**config.mk**
```make
export PLATFORM = ihp-sg13g2
export DESIGN_NAME = audio_mem_sched
export DESIGN_NICKNAME = d
export VERILOG_FILES = /design/src/rtl/audio_pkg.sv /design/src/rtl/audio_mem_sched_arbiter.sv /design/src/rtl/audio_mem_sched.sv
export SDC_FILE = /design/constraint.sdc
export NUM_CORES = 1
export LEC_CHECK = 0
export BUFFER_PORTS_ARGS = -buffer_cell sg13g2_buf_2
export CAP_MARGIN = 10
export CELL_PAD_IN_SITES_DETAIL_PLACEMENT = 2
export CELL_PAD_IN_SITES_GLOBAL_PLACEMENT = 2
export CORE_UTILIZATION = 38
export DETAILED_ROUTE_END_ITERATION = 10
export PLACE_DENSITY_LB_ADDON = 0.1
export SLEW_MARGIN = 20
export SYNTH_ARGS = -nofsm -noshare
export SYNTH_HDL_FRONTEND = slang
export SYNTH_SLANG_ARGS = --single-unit
export TNS_END_PERCENT = 50
```
**constraint.sdc**
```tcl
create_clock -name clock -period 1.9 [get_ports clock]
set_input_delay 0.475 -clock clock [delete_from_list [all_inputs] [get_ports clock]]
set_output_delay 0.475 -clock clock [all_outputs]
set_load 0.02 [all_outputs]
```
**src/rtl/audio_pkg.sv**
```systemverilog
// Shared types and default sizes for the audio RAM scheduler.
package audio_pkg;

  typedef enum logic {
    IDLE   = 1'b0,
    ACTIVE = 1'b1
  } chan_state_t;

  typedef enum logic [1:0] {
    GNT_NONE = 2'd0,
    GNT_REC  = 2'd1,
    GNT_PLAY = 2'd2
  } gnt_sel_t;

  localparam int DEF_CLIP_WORDS = 65536;
  localparam int DEF_DATA_W     = 8;

endpackage

```
**src/rtl/audio_mem_sched_arbiter.sv**
```systemverilog
// mem_rr_arbiter: 2-way round-robin between record and play with a last-grant pointer.
module mem_rr_arbiter
  import audio_pkg::*;
(
  input  logic clock,
  input  logic reset,
  input  logic req_rec,
  input  logic req_play,
  output logic gnt_rec,
  output logic gnt_play
);

  gnt_sel_t last_gnt;

  // On a tie the channel that did not win last time gets the port.
  always_comb begin
    gnt_rec  = req_rec  & (~req_play | (last_gnt != GNT_REC));
    gnt_play = req_play & (~req_rec  | (last_gnt == GNT_REC));
  end

  always_ff @(posedge clock) begin
    if (reset)         last_gnt <= GNT_PLAY;
    else if (gnt_rec)  last_gnt <= GNT_REC;
    else if (gnt_play) last_gnt <= GNT_PLAY;
  end

endmodule

```
**src/rtl/audio_mem_sched.sv**
```systemverilog
// Record/playback scheduler for the single-port sample RAM.
// Define AUDIO_MEM_SCHED_LOOP_EN to make playback wrap within its clip forever.
module audio_mem_sched
  import audio_pkg::*;
#(
  parameter int CLIP_WORDS = DEF_CLIP_WORDS,
  parameter int ADDR_W     = 17,
  parameter int DATA_W     = DEF_DATA_W
) (
  input  logic              clock,
  input  logic              reset,
  input  logic              rec_start,
  input  logic              rec_clip,
  input  logic              play_start,
  input  logic              play_clip,
  input  logic              wr_valid,
  input  logic [DATA_W-1:0] wr_data,
  output logic              wr_ready,
  input  logic              rd_req,
  output logic              rd_ack,
  output logic              rd_valid,
  output logic [DATA_W-1:0] rd_data,
  output logic [ADDR_W-1:0] mem_addr,
  output logic              mem_we,
  output logic [DATA_W-1:0] mem_wdata,
  input  logic [DATA_W-1:0] mem_rdata,
  output logic              rec_busy,
  output logic              play_busy,
  output logic              rec_done,
  output logic              play_done,
  output logic              start_err
);

  localparam int OFF_W = $clog2(CLIP_WORDS);

  chan_state_t      rec_state, play_state;
  logic             rec_clip_q, play_clip_q;
  logic [OFF_W-1:0] rec_off, play_off;
  logic [ADDR_W-1:0] addr_q;
  logic             same_starts, rec_ok, play_ok, start_bad;
  logic             req_rec, req_play, gnt_rec, gnt_play;

  // A start is refused if its channel is busy or the other channel owns that clip.
  always_comb begin
    same_starts = rec_start & play_start & (rec_clip == play_clip);
    rec_ok  = rec_start & (rec_state == IDLE) & ~same_starts &
              ~((play_state == ACTIVE) & (play_clip_q == rec_clip));
    play_ok = play_start & (play_state == IDLE) & ~same_starts &
              ~((rec_state == ACTIVE) & (rec_clip_q == play_clip));
    start_bad = (rec_start & ~rec_ok) | (play_start & ~play_ok);
  end

  // Requests are masked during reset so the reset cycle never touches the RAM.
  assign req_rec  = ~reset & (rec_state == ACTIVE) & wr_valid;
  assign req_play = ~reset & (play_state == ACTIVE) & rd_req;

  mem_rr_arbiter u_arb (
    .clock    (clock),
    .reset    (reset),
    .req_rec  (req_rec),
    .req_play (req_play),
    .gnt_rec  (gnt_rec),
    .gnt_play (gnt_play)
  );

  always_comb begin
    wr_ready  = gnt_rec;
    rd_ack    = gnt_play;
    mem_we    = gnt_rec;
    mem_wdata = gnt_rec ? wr_data : '0;
    if (gnt_rec)       mem_addr = {rec_clip_q, rec_off};
    else if (gnt_play) mem_addr = {play_clip_q, play_off};
    else               mem_addr = addr_q;
  end

  assign rd_data   = mem_rdata;
  assign rec_busy  = (rec_state == ACTIVE);
  assign play_busy = (play_state == ACTIVE);

  always_ff @(posedge clock) begin
    if (reset) begin
      rec_state  <= IDLE;
      rec_clip_q <= 1'b0;
      rec_off    <= '0;
      rec_done   <= 1'b0;
    end else begin
      rec_done <= 1'b0;
      case (rec_state)
        IDLE: if (rec_ok) begin
          rec_state  <= ACTIVE;
          rec_clip_q <= rec_clip;
          rec_off    <= '0;
        end
        ACTIVE: if (gnt_rec) begin
          rec_off <= rec_off + 1'b1;
          if (rec_off == '1) begin
            rec_state <= IDLE;
            rec_done  <= 1'b1;
          end
        end
        default: rec_state <= IDLE;
      endcase
    end
  end

  always_ff @(posedge clock) begin
    if (reset) begin
      play_state  <= IDLE;
      play_clip_q <= 1'b0;
      play_off    <= '0;
      play_done   <= 1'b0;
    end else begin
      play_done <= 1'b0;
      case (play_state)
        IDLE: if (play_ok) begin
          play_state  <= ACTIVE;
          play_clip_q <= play_clip;
          play_off    <= '0;
        end
        ACTIVE: if (gnt_play) begin
          play_off <= play_off + 1'b1;
          if (play_off == '1) begin
`ifdef AUDIO_MEM_SCHED_LOOP_EN
            play_done <= 1'b1;
`else
            play_state <= IDLE;
            play_done  <= 1'b1;
`endif
          end
        end
        default: play_state <= IDLE;
      endcase
    end
  end

  always_ff @(posedge clock) begin
    if (reset) begin
      addr_q    <= '0;
      rd_valid  <= 1'b0;
      start_err <= 1'b0;
    end else begin
      if (gnt_rec | gnt_play) addr_q <= mem_addr;
      rd_valid  <= gnt_play;
      start_err <= start_bad;
    end
  end

endmodule

```
==> results.toml, run 1 <==
[global_route]
globalRouteTotalUtil = 0.0711
grt_start_max_net_pins = 17
antenna_found_initial = 0
grt_pass1_wl_um = 20400
grt.overflow.total = 0
grt_pass1_vias = 2953

[timing]
slew_headroom = 0.898
rsz_0062_raised_after_global_routing = "yes"
fin_skew_ns = 0.00494
fanout_violations = 1
slew_violations = 0
fin_worst_hold_slack_ns = 0.319
min_period_ns = 1.85
period_share = 0.973
final_setup_viols = 0
max_freq_ghz = 0.541
hold_viol_final = 0
finalWorstSetupSlack_ns = 0.0504
max_slew.worst_pin.slew_ns = 0.255

[floorplan]
die_y_um = 161
design.die.area_sq_um = 25800
design.portCount = 66
die_width_um = 161
num_tap_cells = 0
num_rows = 32
floorplan.initialDensity = 0.396
design.core.area_sq_um = 15200

[pwr]
cellLeakagePower_nw = 503
vdd_ir_drop_max_uv = 6910
totalPowerFinal_w = 0.00287
power_per_unit_of_standard_cell_area_nw_per_um2 = 381

[run]
max_cap_violations = 0

[critical_path]
worstPathMaxFanout = 5
rr_startpoint = "play_off[1]$_SDFFE_PP0P_"
timing.critical_path.slowest_stage_cell = "sg13g2_a21o_2"
start_kind = "input port"
worstPathRequired_ns = 1.42
register_to_register_path_depth = 6
worst-setup-path-type = "in2out"
crit_path_to = "mem_addr[7]"
capture_instance_of_the_worst_register_to_register_path = "play_off[14]$_SDFFE_PP0P_"
critPathCaptureType = "output pin"
reg2reg_setup_slack_ns = 0.49
maximum_single_stage_delay_on_the_critical_path_ns = 0.21
cp_cell_sequence = "buf_2, nand3b_1, a21o_2, buf_4, mux2_1, mux2_1, buf_2"
critical_path_arrival_ns = 1.37
worst_setup_path_startpoint = "reset"

[clock_tree]
clock_tree_from_tritoncts = "built"
ctsHtreeMaxLevel = 4
clock-sinks = 59
cts_root_buffer = "sg13g2_buf_4"
clkLatencyLatePin_ns = 0.34
ctsLongestPathBuffers = 2
cts-buffers-inserted = 17
clk_pin_slew_ns = 0.03

[placement]
buffer_ports.inserted = 49
place_congestion = 0.494
place_ws_ns = 0.0107
place.detailed.instances = 445
place.detailed.hpwl_um = 10000

[run_status]
failed_checks = "max-fanout violations"
run_status = "finished, violations left"

[final_layout]
post_layout_instance_count_excluding_filler_cells = 482
syn2layout_area_growth_pct = 25.4
final_net_count = 503
post_route_cells_drive_above_1_share = 0.183
insertedDiodeCount = 0

[synth]
most_used_dff_post_synth = "sg13g2_dfrbpq_1"
post_synthesis_register_bit_count = 59
syn_avg_cell_area_sq_um = 18.0
synth_cells = 333
ys_types = 30
seq_area_frac_synth = 0.482
synth.cell_area_sq_um = 6000
synthesis.yosys.warnings = 1

[routing]
post-route-drc-count = 0
detailedRoute.firstIterationViolations = 99
final_antenna_net_count = 0
viasPerCell = 5.47
drt_first_pass_iters = 6
totalWireLength_um = 13000
wl_per_cell_um = 27.0
routed-wl-metal4_um = 74
wl_metal2_um = 7730
route.vias.total = 2635
metal3_wirelength_um = 5200

[hold_path]
worst_hold_path.num_cells = 2
worst_hold_class = "reg2reg"
==> metal layers <==
metal,share of wire,up-vias,track usage
Metal5,0,-,0
Metal3,0.40,15,0.104
Metal1,-,1434,-
Metal4,0.0057,0,0.000175
Metal2,0.59,1186,0.191
==> cells in the final DEF (no fill, tap or decap), types with 13 or more instances in the layout <==
master | Yosys | final
sg13g2_nor2b_1 | 19 | 19
sg13g2_nand3_1 | 19 | 19
sg13g2_buf_1 | 16 | 36
sg13g2_dfrbpq_1 | 59 | 57
sg13g2_nand4_1 | 15 | 15
sg13g2_buf_8 | 3 | 24
sg13g2_xor2_1 | 13 | 13
sg13g2_mux2_1 | 50 | 45
sg13g2_tiehi | 1 | 59
sg13g2_buf_2 | 2 | 46
sg13g2_nor2_1 | 32 | 32
==> state kept, by name, indices dropped and copies added, names as in the netlist <==
register	count
rec_clip_q	1
play_clip_q	1
rec_off	16
play_off	16
rec_busy	1
addr_q	17
play_busy	1
u_arb.last_gnt	2
play_done	1
rd_valid	1
rec_done	1
start_err	1
==> synthesized netlist by cell type, types with 6 or more instances <==
library cell     instances  area [sq um]
sg13g2_a21oi_1          11          99.8
sg13g2_and2_1           12           109
sg13g2_buf_1            16           116
sg13g2_dfrbpq_1         59          2890
sg13g2_inv_1             6          32.7
sg13g2_mux2_1           50           907
sg13g2_nand2_1          12          87.1
sg13g2_nand3_1          19           172
sg13g2_nand4_1          15           163
sg13g2_nor2_1           32           232
sg13g2_nor2b_1          19           172
sg13g2_o21ai_1          10          90.7
sg13g2_xnor2_1          12           174
sg13g2_xor2_1           13           189
==> power by group <==
group          internal, W  total [W]  switching (W)
Clock             0.000642    0.00101       0.000371
Combinational    0.0000659   0.000154      0.0000878
Sequential         0.00170    0.00170     0.00000769
==> what timing repair did <==
item	CTS	global route
pin swaps	2	3
setup buffers	1	14
gates resized for setup	3	17
endpoints found under the setup margin	17	18
hold buffers	0	0
==> how the worst min path moves through the flow <==
stage                                        start                             end  slack (ns)
floorplan           u_arb.last_gnt[0]$_SDFFE_PP0P_  u_arb.last_gnt[0]$_SDFFE_PP0P_        0.28
global placement    u_arb.last_gnt[0]$_SDFFE_PP0P_  u_arb.last_gnt[0]$_SDFFE_PP0P_        0.30
detailed placement  u_arb.last_gnt[0]$_SDFFE_PP0P_  u_arb.last_gnt[0]$_SDFFE_PP0P_        0.31
CTS                 u_arb.last_gnt[0]$_SDFFE_PP0P_  u_arb.last_gnt[0]$_SDFFE_PP0P_        0.32
global route        u_arb.last_gnt[0]$_SDFFE_PP0P_  u_arb.last_gnt[0]$_SDFFE_PP0P_        0.33
finish              u_arb.last_gnt[0]$_SDFFE_PP0P_  u_arb.last_gnt[0]$_SDFFE_PP0P_        0.32
==> area by class of cell <==
cell class | instances | area, sq um
fill | 985 | 7630
tie | 59 | 428
sequential | 59 | 2890
inverter | 8 | 47.2
clock inverter | 5 | 27.2
clock buffer | 17 | 392
timing repair buffer | 95 | 940
multi-input combinational | 239 | 2800
==> metrics by stage <==
stage	cell area, sq um	TNS, ns	util
6_report	7520	0	0.497
3_5_place_dp	6870	0	0.453
3_3_place_gp	6870	0	0.453
4_1_cts	7300	0	0.482
2_1_floorplan	6420	0	-
5_1_grt	7520	-0.394	0.497
==> critical path: cells and delay by family <==
family                 cells  cell delay, ns
AO/OA/AOI/OAI              1            0.21
AND/OR/NAND/NOR            1            0.12
buffers and inverters      3            0.29
multiplexers               2            0.27
==> cell families (layout without fill, tap and decap cells) <==
family	Yosys count	count (layout)	share of synthesized area
DFF	59	59	0.482
other	1	59	0.00121
xor gates and xnor gates	25	25	0.0605
buffers and inverters	34	125	0.0541
AOI/OAI and AO/OA	27	27	0.0441
and+or+nand+nor	137	137	0.207
muxes	50	50	0.151
No activity file was read; power rests on OpenSTA's default activity.
==> run 2: changes to the inputs <==
--- a/config.mk
+++ b/config.mk
@@ -9,11 +9,12 @@
 export CAP_MARGIN = 10
 export CELL_PAD_IN_SITES_DETAIL_PLACEMENT = 2
 export CELL_PAD_IN_SITES_GLOBAL_PLACEMENT = 2
-export CORE_UTILIZATION = 38
+export CORE_UTILIZATION = 37
 export DETAILED_ROUTE_END_ITERATION = 10
-export PLACE_DENSITY_LB_ADDON = 0.1
+export PLACE_DENSITY = 0.79
 export SLEW_MARGIN = 20
 export SYNTH_ARGS = -nofsm -noshare
 export SYNTH_HDL_FRONTEND = slang
+export SYNTH_HIERARCHICAL = 1
 export SYNTH_SLANG_ARGS = --single-unit
 export TNS_END_PERCENT = 50
==> run 2 against run 1 <==
Against the previous run: the run ends with max-fanout violations, negative setup slack unresolved; count of clock-buffer cells in the layout unchanged; register-to-register slack lost 0.27 ns; flip-flop and latch count unchanged; fmax shrank 8.1%; design area rose by 7.5%; utilization is 0.93 points higher; synthesized cell count is 9.6% higher.
==> results.toml, run 2 <==
[floorplan]
die_width_um = 163
design.die.area_sq_um = 26700
design.portCount = 66
design.core.area_sq_um = 16000
die_y_um = 163
num_tap_cells = 0
floorplan.initialDensity = 0.382
num_rows = 33

[clock_tree]
clock-sinks = 59
ctsHtreeMaxLevel = 4
clock_tree_from_tritoncts = "built"
cts_root_buffer = "sg13g2_buf_4"
cts-buffers-inserted = 17
clkLatencyLatePin_ns = 0.34
post_cts_hold_buffer_count = 0
clk_pin_slew_ns = 0.03
ctsLongestPathBuffers = 2

[run_status]
run_status = "finished, violations left"
failed_checks = "max-fanout violations, negative setup slack"

[critical_path]
capture_instance_of_the_worst_register_to_register_path = "u_arb/last_gnt[1]$_SDFFE_PP1P_"
critPathCaptureType = "output pin"
worstPathRequired_ns = 1.42
worstPathMaxFanout = 6
start_kind = "input port"
critical_path_arrival_ns = 1.54
reg2reg_setup_slack_ns = 0.22
register_to_register_path_depth = 18
worst-setup-path-type = "in2out"
rr_startpoint = "play_busy$_SDFF_PP0_"

[global_route]
globalRouteTotalUtil = 0.0778
grt.overflow.total = 0
antenna_found_initial = 0
grt_start_max_net_pins = 17
grt_pass1_vias = 3276
grt_pass1_wl_um = 23000

[final_layout]
leading_cell_types_in_the_layout_fill_and_taps_excluded = "sg13g2_tiehi (59), sg13g2_dfrbpq_1 (57), sg13g2_buf_1 (49)"
insertedDiodeCount = 0
largest_register_ffs = 17
regArea_sq_um = 2890
most_common_cell_after_layout_fill_and_taps_aside = "sg13g2_tiehi"
post_layout_instance_count_excluding_filler_cells = 525
largest_register = "addr_q"
layout.filler_cells = 1026
post_route_cells_drive_above_1_share = 0.223
area_of_combinational_cells_with_multiple_inputs_sq_um = 2920
final_net_count = 546
syn2layout_area_growth_pct = 32.4
layout_top_registers = "addr_q: 17 flops, play_off: 16 flops, rec_off: 16 flops"

[timing]
hold_viol_final = 0
min_period_ns = 2.01
rsz_0062_raised_after_global_routing = "yes"
max_freq_ghz = 0.497
slew_violations = 0
max_slew.worst_pin.slew_ns = 0.372
fin_skew_ns = 0.00644
final_setup_viols = 19
slew_headroom = 0.852
finalWorstSetupSlack_ns = -0.112
period_share = 1.06
final.setup.tns_ns = -1.30
fanout_violations = 1

[placement]
place.detailed.hpwl_um = 10300
place_congestion = 0.462
place.detailed.instances = 476
place_ws_ns = -0.0115
buffer_ports.inserted = 49

[synth]
seq_area_frac_synth = 0.473
ys_types = 30
cell_taking_the_most_area_after_synthesis = "sg13g2_dfrbpq_1"
synthTopCellsByArea = "sg13g2_dfrbpq_1 (47%), sg13g2_mux2_1 (9.8%), sg13g2_nor2_1 (3.9%)"
synth_most_common_cell = "sg13g2_dfrbpq_1"
synth.cell_area_sq_um = 6110
post_synthesis_register_bit_count = 59
synthesis.yosys.warnings = 4
most_used_dff_post_synth = "sg13g2_dfrbpq_1"
syn_avg_cell_area_sq_um = 16.7
synth_top_cells_by_count = "sg13g2_dfrbpq_1 (59), sg13g2_mux2_1 (33), sg13g2_nor2_1 (33), sg13g2_buf_1 (27), sg13g2_and2_1 (22)"
synth_largest_type_area_fraction = 0.473
synth_cells = 365

[hold_path]
worstHoldEndpoint = "rec_off[10]$_SDFFE_PP0P_"
worst_hold_path.num_cells = 2
timing.hold.worst.start = "rec_off[10]$_SDFFE_PP0P_"
worst_hold_class = "reg2reg"

[routing]
detailedRoute.firstIterationViolations = 202
final_antenna_net_count = 0
route.vias.total = 3050
post-route-drc-count = 0
metal3_wirelength_um = 5850
wl_per_cell_um = 29.3
wl_metal2_um = 9280
drt_first_pass_iters = 4
routed-wl-metal4_um = 265
maxUsedRoutingLayer = "Metal5"
viasPerCell = 5.81
totalWireLength_um = 15400

[pwr]
vdd_ir_drop_max_uv = 7160
power_per_unit_of_standard_cell_area_nw_per_um2 = 366
cellLeakagePower_nw = 530

[run]
max_cap_violations = 0
==> run 2: cell count changes after synthesis, moves of 9 or more <==
cell	change
sg13g2_nand3_1	-10
sg13g2_buf_1	+11
sg13g2_a221oi_1	+13
sg13g2_a21oi_1	+9
sg13g2_mux2_1	-17
sg13g2_and2_1	+10
==> run 2: where the power goes <==
group          switching [W]  internal, W  total (W)
logic               0.000127    0.0000941   0.000221
registers         0.00000684      0.00170    0.00170
clock network       0.000395     0.000642    0.00104
==> run 2: cell families (layout without fill, tap and decap cells) <==
kind of cell              Yosys count  after routing  synth area share
DFF                                59             59             0.473
other                               2             59           0.00238
muxes                              33             33            0.0980
buffers and inverters              49            152            0.0588
AOI/OAI and AO/OA                  54             54            0.0950
and+or+nand+nor                   148            148             0.225
xor gates and xnor gates           20             20            0.0475
==> run 2: through the flow <==
stage / hold WS, ns / power (W) / utilization / cell area (sq um)
finish: 0.341 / 0.00296 / 0.506 / 8090
global route: 0.351 / 0.00306 / 0.506 / 8090
CTS: 0.320 / 0.00294 / 0.488 / 7800
detailed placement: 0.334 / 0.00190 / 0.446 / 7130
global placement: 0.317 / 0.00190 / 0.446 / 7130
floorplan: 0.288 / 0.00185 / - / 6650
==> run 2: cell type report <==
cell class                      count  area share
Multi-Input combinational cell    255       0.361
Sequential cell                    59       0.358
Timing Repair Buffer              118       0.168
Tie cell                           59      0.0530
Clock buffer                       17      0.0485
Inverter                           12     0.00920
Clock inverter                      5     0.00337
==> run 2: how the worst max path moves through the flow <==
stage | from | endpoint | cells after the start
2_1_floorplan | reset | mem_addr[9] | 9
3_3_place_gp | rd_req | mem_addr[2] | 8
3_5_place_dp | wr_valid | mem_addr[9] | 9
4_1_cts | u_arb/last_gnt[0]$_SDFFE_PP0P_ | mem_addr[9] | 7
5_1_grt | play_busy$_SDFF_PP0_ | mem_addr[15] | 9
6_report | rd_req | mem_addr[15] | 10
==> run 2: critical path, cell delays in order <==
cell,delay (ns)
sg13g2_buf_2,0.05
sg13g2_inv_1,0.05
sg13g2_nor3_2,0.12
sg13g2_buf_1,0.10
sg13g2_and2_2,0.18
sg13g2_buf_2,0.13
sg13g2_nand2_1,0.11
sg13g2_a21oi_1,0.11
sg13g2_a21o_1,0.12
sg13g2_buf_8,0.09
==> run 2: what timing repair did <==
item | CTS | global route
endpoints found under the setup margin | 25 | 27
gates resized for setup | 8 | 30
pin swaps | 4 | 3
setup buffers | 28 | 8
==> run 2: per-layer routing <==
metal / vias up / track usage
Metal1: 1554 / -
Metal2: 1439 / 0.214
Metal3: 55 / 0.108
Metal4: 2 / 0.000685
Metal5: - / 0
==> run 3: changes to the inputs <==
--- a/config.mk
+++ b/config.mk
@@ -7,11 +7,10 @@
 export LEC_CHECK = 0
 export BUFFER_PORTS_ARGS = -buffer_cell sg13g2_buf_2
 export CAP_MARGIN = 10
-export CELL_PAD_IN_SITES_DETAIL_PLACEMENT = 2
-export CELL_PAD_IN_SITES_GLOBAL_PLACEMENT = 2
-export CORE_UTILIZATION = 37
+export CORE_UTILIZATION = 54
 export DETAILED_ROUTE_END_ITERATION = 10
-export PLACE_DENSITY = 0.79
+export GPL_ROUTABILITY_DRIVEN = 0
+export PLACE_DENSITY = 0.77
 export SLEW_MARGIN = 20
 export SYNTH_ARGS = -nofsm -noshare
 export SYNTH_HDL_FRONTEND = slang
==> run 3 against run 2 <==
Against the previous run: the flow finishes with violations (max-fanout violations); non-clock buffer count is 18 lower; largest power group unchanged; register-to-register slack improved by 0.17 ns; design area is 1.2% lower; global-route usage increased by 0.50 points.
==> results.toml, run 3 (synthesized netlist as in run 2, its figures left out) <==
[run_status]
run_status = "finished, violations left"
failed_checks = "max-fanout violations"

[routing]
detailedRoute.firstIterationViolations = 213
viasPerCell = 5.66
route.vias.total = 2868
final_antenna_net_count = 0
drt_first_pass_iters = 4
wl_per_cell_um = 23.3
totalWireLength_um = 11800
post-route-drc-count = 0

[hold_path]
worst_hold_class = "reg2reg"
timing.hold.worst.start = "play_busy$_SDFF_PP0_"

[pwr]
cellLeakagePower_nw = 239
power_per_unit_of_standard_cell_area_nw_per_um2 = 364
vdd_ir_drop_max_uv = 5240

[critical_path]
worst_setup_path_startpoint = "wr_valid"
worst-setup-path-type = "in2out"
start_kind = "input port"
rr_startpoint = "play_busy$_SDFF_PP0_"
worstPathRequired_ns = 1.42
reg2reg_setup_slack_ns = 0.39
critPathCaptureType = "output pin"
worstPathMaxFanout = 8
critical_path_arrival_ns = 1.41

[timing]
slew_headroom = 0.866
final_setup_viols = 0
period_share = 0.994
max_slew.worst_pin.slew_ns = 0.336
finalWorstSetupSlack_ns = 0.0107
max_freq_ghz = 0.529
rsz_0062_raised_after_global_routing = "yes"
fin_skew_ns = 0.00748
min_period_ns = 1.89
fanout_violations = 1
slew_violations = 0
final.setup.tns_ns = 0
hold_viol_final = 0

[clock_tree]
clock_tree_from_tritoncts = "built"
ctsHtreeMaxLevel = 4
ctsLongestPathBuffers = 2
post_cts_hold_buffer_count = 0
clock-sinks = 59
cts-buffers-inserted = 17
clkLatencyLatePin_ns = 0.33
clk_pin_slew_ns = 0.03
cts_root_buffer = "sg13g2_buf_4"

[global_route]
grt_pass1_wl_um = 18300
grt_start_max_net_pins = 17
globalRouteTotalUtil = 0.0828
antenna_found_initial = 0
grt.overflow.total = 0
grt_pass1_vias = 2862

[placement]
place_ws_ns = -0.00502
place.detailed.hpwl_um = 8880
place_area_sq_um = 7110
buffer_ports.inserted = 49

[floorplan]
design.core.area_sq_um = 10800
num_tap_cells = 0
num_rows = 27
die_y_um = 141
die_width_um = 141
design.portCount = 66
design.die.area_sq_um = 20000
floorplan.initialDensity = 0.564

[final_layout]
layout.cell_area.non_filler_sq_um = 7990
insertedDiodeCount = 0
layout_top_registers = "addr_q: 17 flops, play_off: 16 flops, rec_off: 16 flops"
layout.filler_cells = 476
post_route_cells_drive_above_1_share = 0.227
largest_register = "addr_q"
largest_register_ffs = 17
most_common_cell_after_layout_fill_and_taps_aside = "sg13g2_tiehi"
syn2layout_area_growth_pct = 30.7
leading_cell_types_in_the_layout_fill_and_taps_excluded = "sg13g2_tiehi (59), sg13g2_dfrbpq_1 (56), sg13g2_buf_8 (40)"
final_net_count = 528

[run]
max_cap_violations = 0
[run 3: changes by cell type in the layout (fill, tap and decap cells not counted), sizes merged]
cell  before  now
buf      135  117
[run 3: critical path: stages]
cell            delay [ns]
sg13g2_buf_2          0.05
sg13g2_inv_1          0.03
sg13g2_nor3_2         0.10
sg13g2_o21ai_1        0.07
sg13g2_and2_2         0.16
sg13g2_buf_8          0.12
sg13g2_mux2_1         0.16
sg13g2_nor2_2         0.05
sg13g2_a21oi_2        0.09
sg13g2_buf_8          0.10
[run 3: worst paths after layout]
path                                   end  cells past startpoint
hold reg to reg       play_done$_SDFF_PP0_                      2
hold / removal        play_done$_SDFF_PP0_                      2
setup reg to reg  rec_off[10]$_SDFFE_PP0P_                     11
setup / recovery              mem_addr[11]                     10
[run 3: per-layer routing]
| metal | GRT usage | wire length [um] |
|---|---|---|
| Metal5 | 0 | 7 |
| Metal4 | 0.00163 | 581 |
| Metal2 | 0.223 | 6800 |
| Metal3 | 0.119 | 4430 |
[run 3: metrics by stage]
| stage | hold WS, ns | util | power (W) | cells |
|---|---|---|---|---|
| global placement | 0.316 | 0.657 | 0.00189 | 474 |
| global route | 0.314 | 0.738 | 0.00300 | 507 |
| detailed placement | 0.322 | 0.657 | 0.00189 | 474 |
| floorplan | 0.288 | - | 0.00185 | 422 |
| finish | 0.295 | 0.738 | 0.00290 | 507 |
| CTS | 0.309 | 0.704 | 0.00291 | 500 |
[run 3: power breakdown]
group	switching [W]	internal (W)
clock	0.000360	0.000640
sequential	0.00000677	0.00170
combinational	0.000110	0.0000901
total	0.000477	0.00243
[run 3: timing repair]
action                     CTS  global route
pin swaps                    3             4
setup endpoints to repair   16            25
setup buffers                4             7
resized for setup           11            28
[run 3: layout make-up]
class | count | area [sq um] | area share
multi-input cells | 255 | 2920 | 0.366
clock inverters | 5 | 27.2 | 0.00341
tie cells | 59 | 428 | 0.0536
inverters | 12 | 78.0 | 0.00977
repair buffers | 100 | 1250 | 0.156
clock buffers | 17 | 392 | 0.0491
flip-flops and latches | 59 | 2900 | 0.363
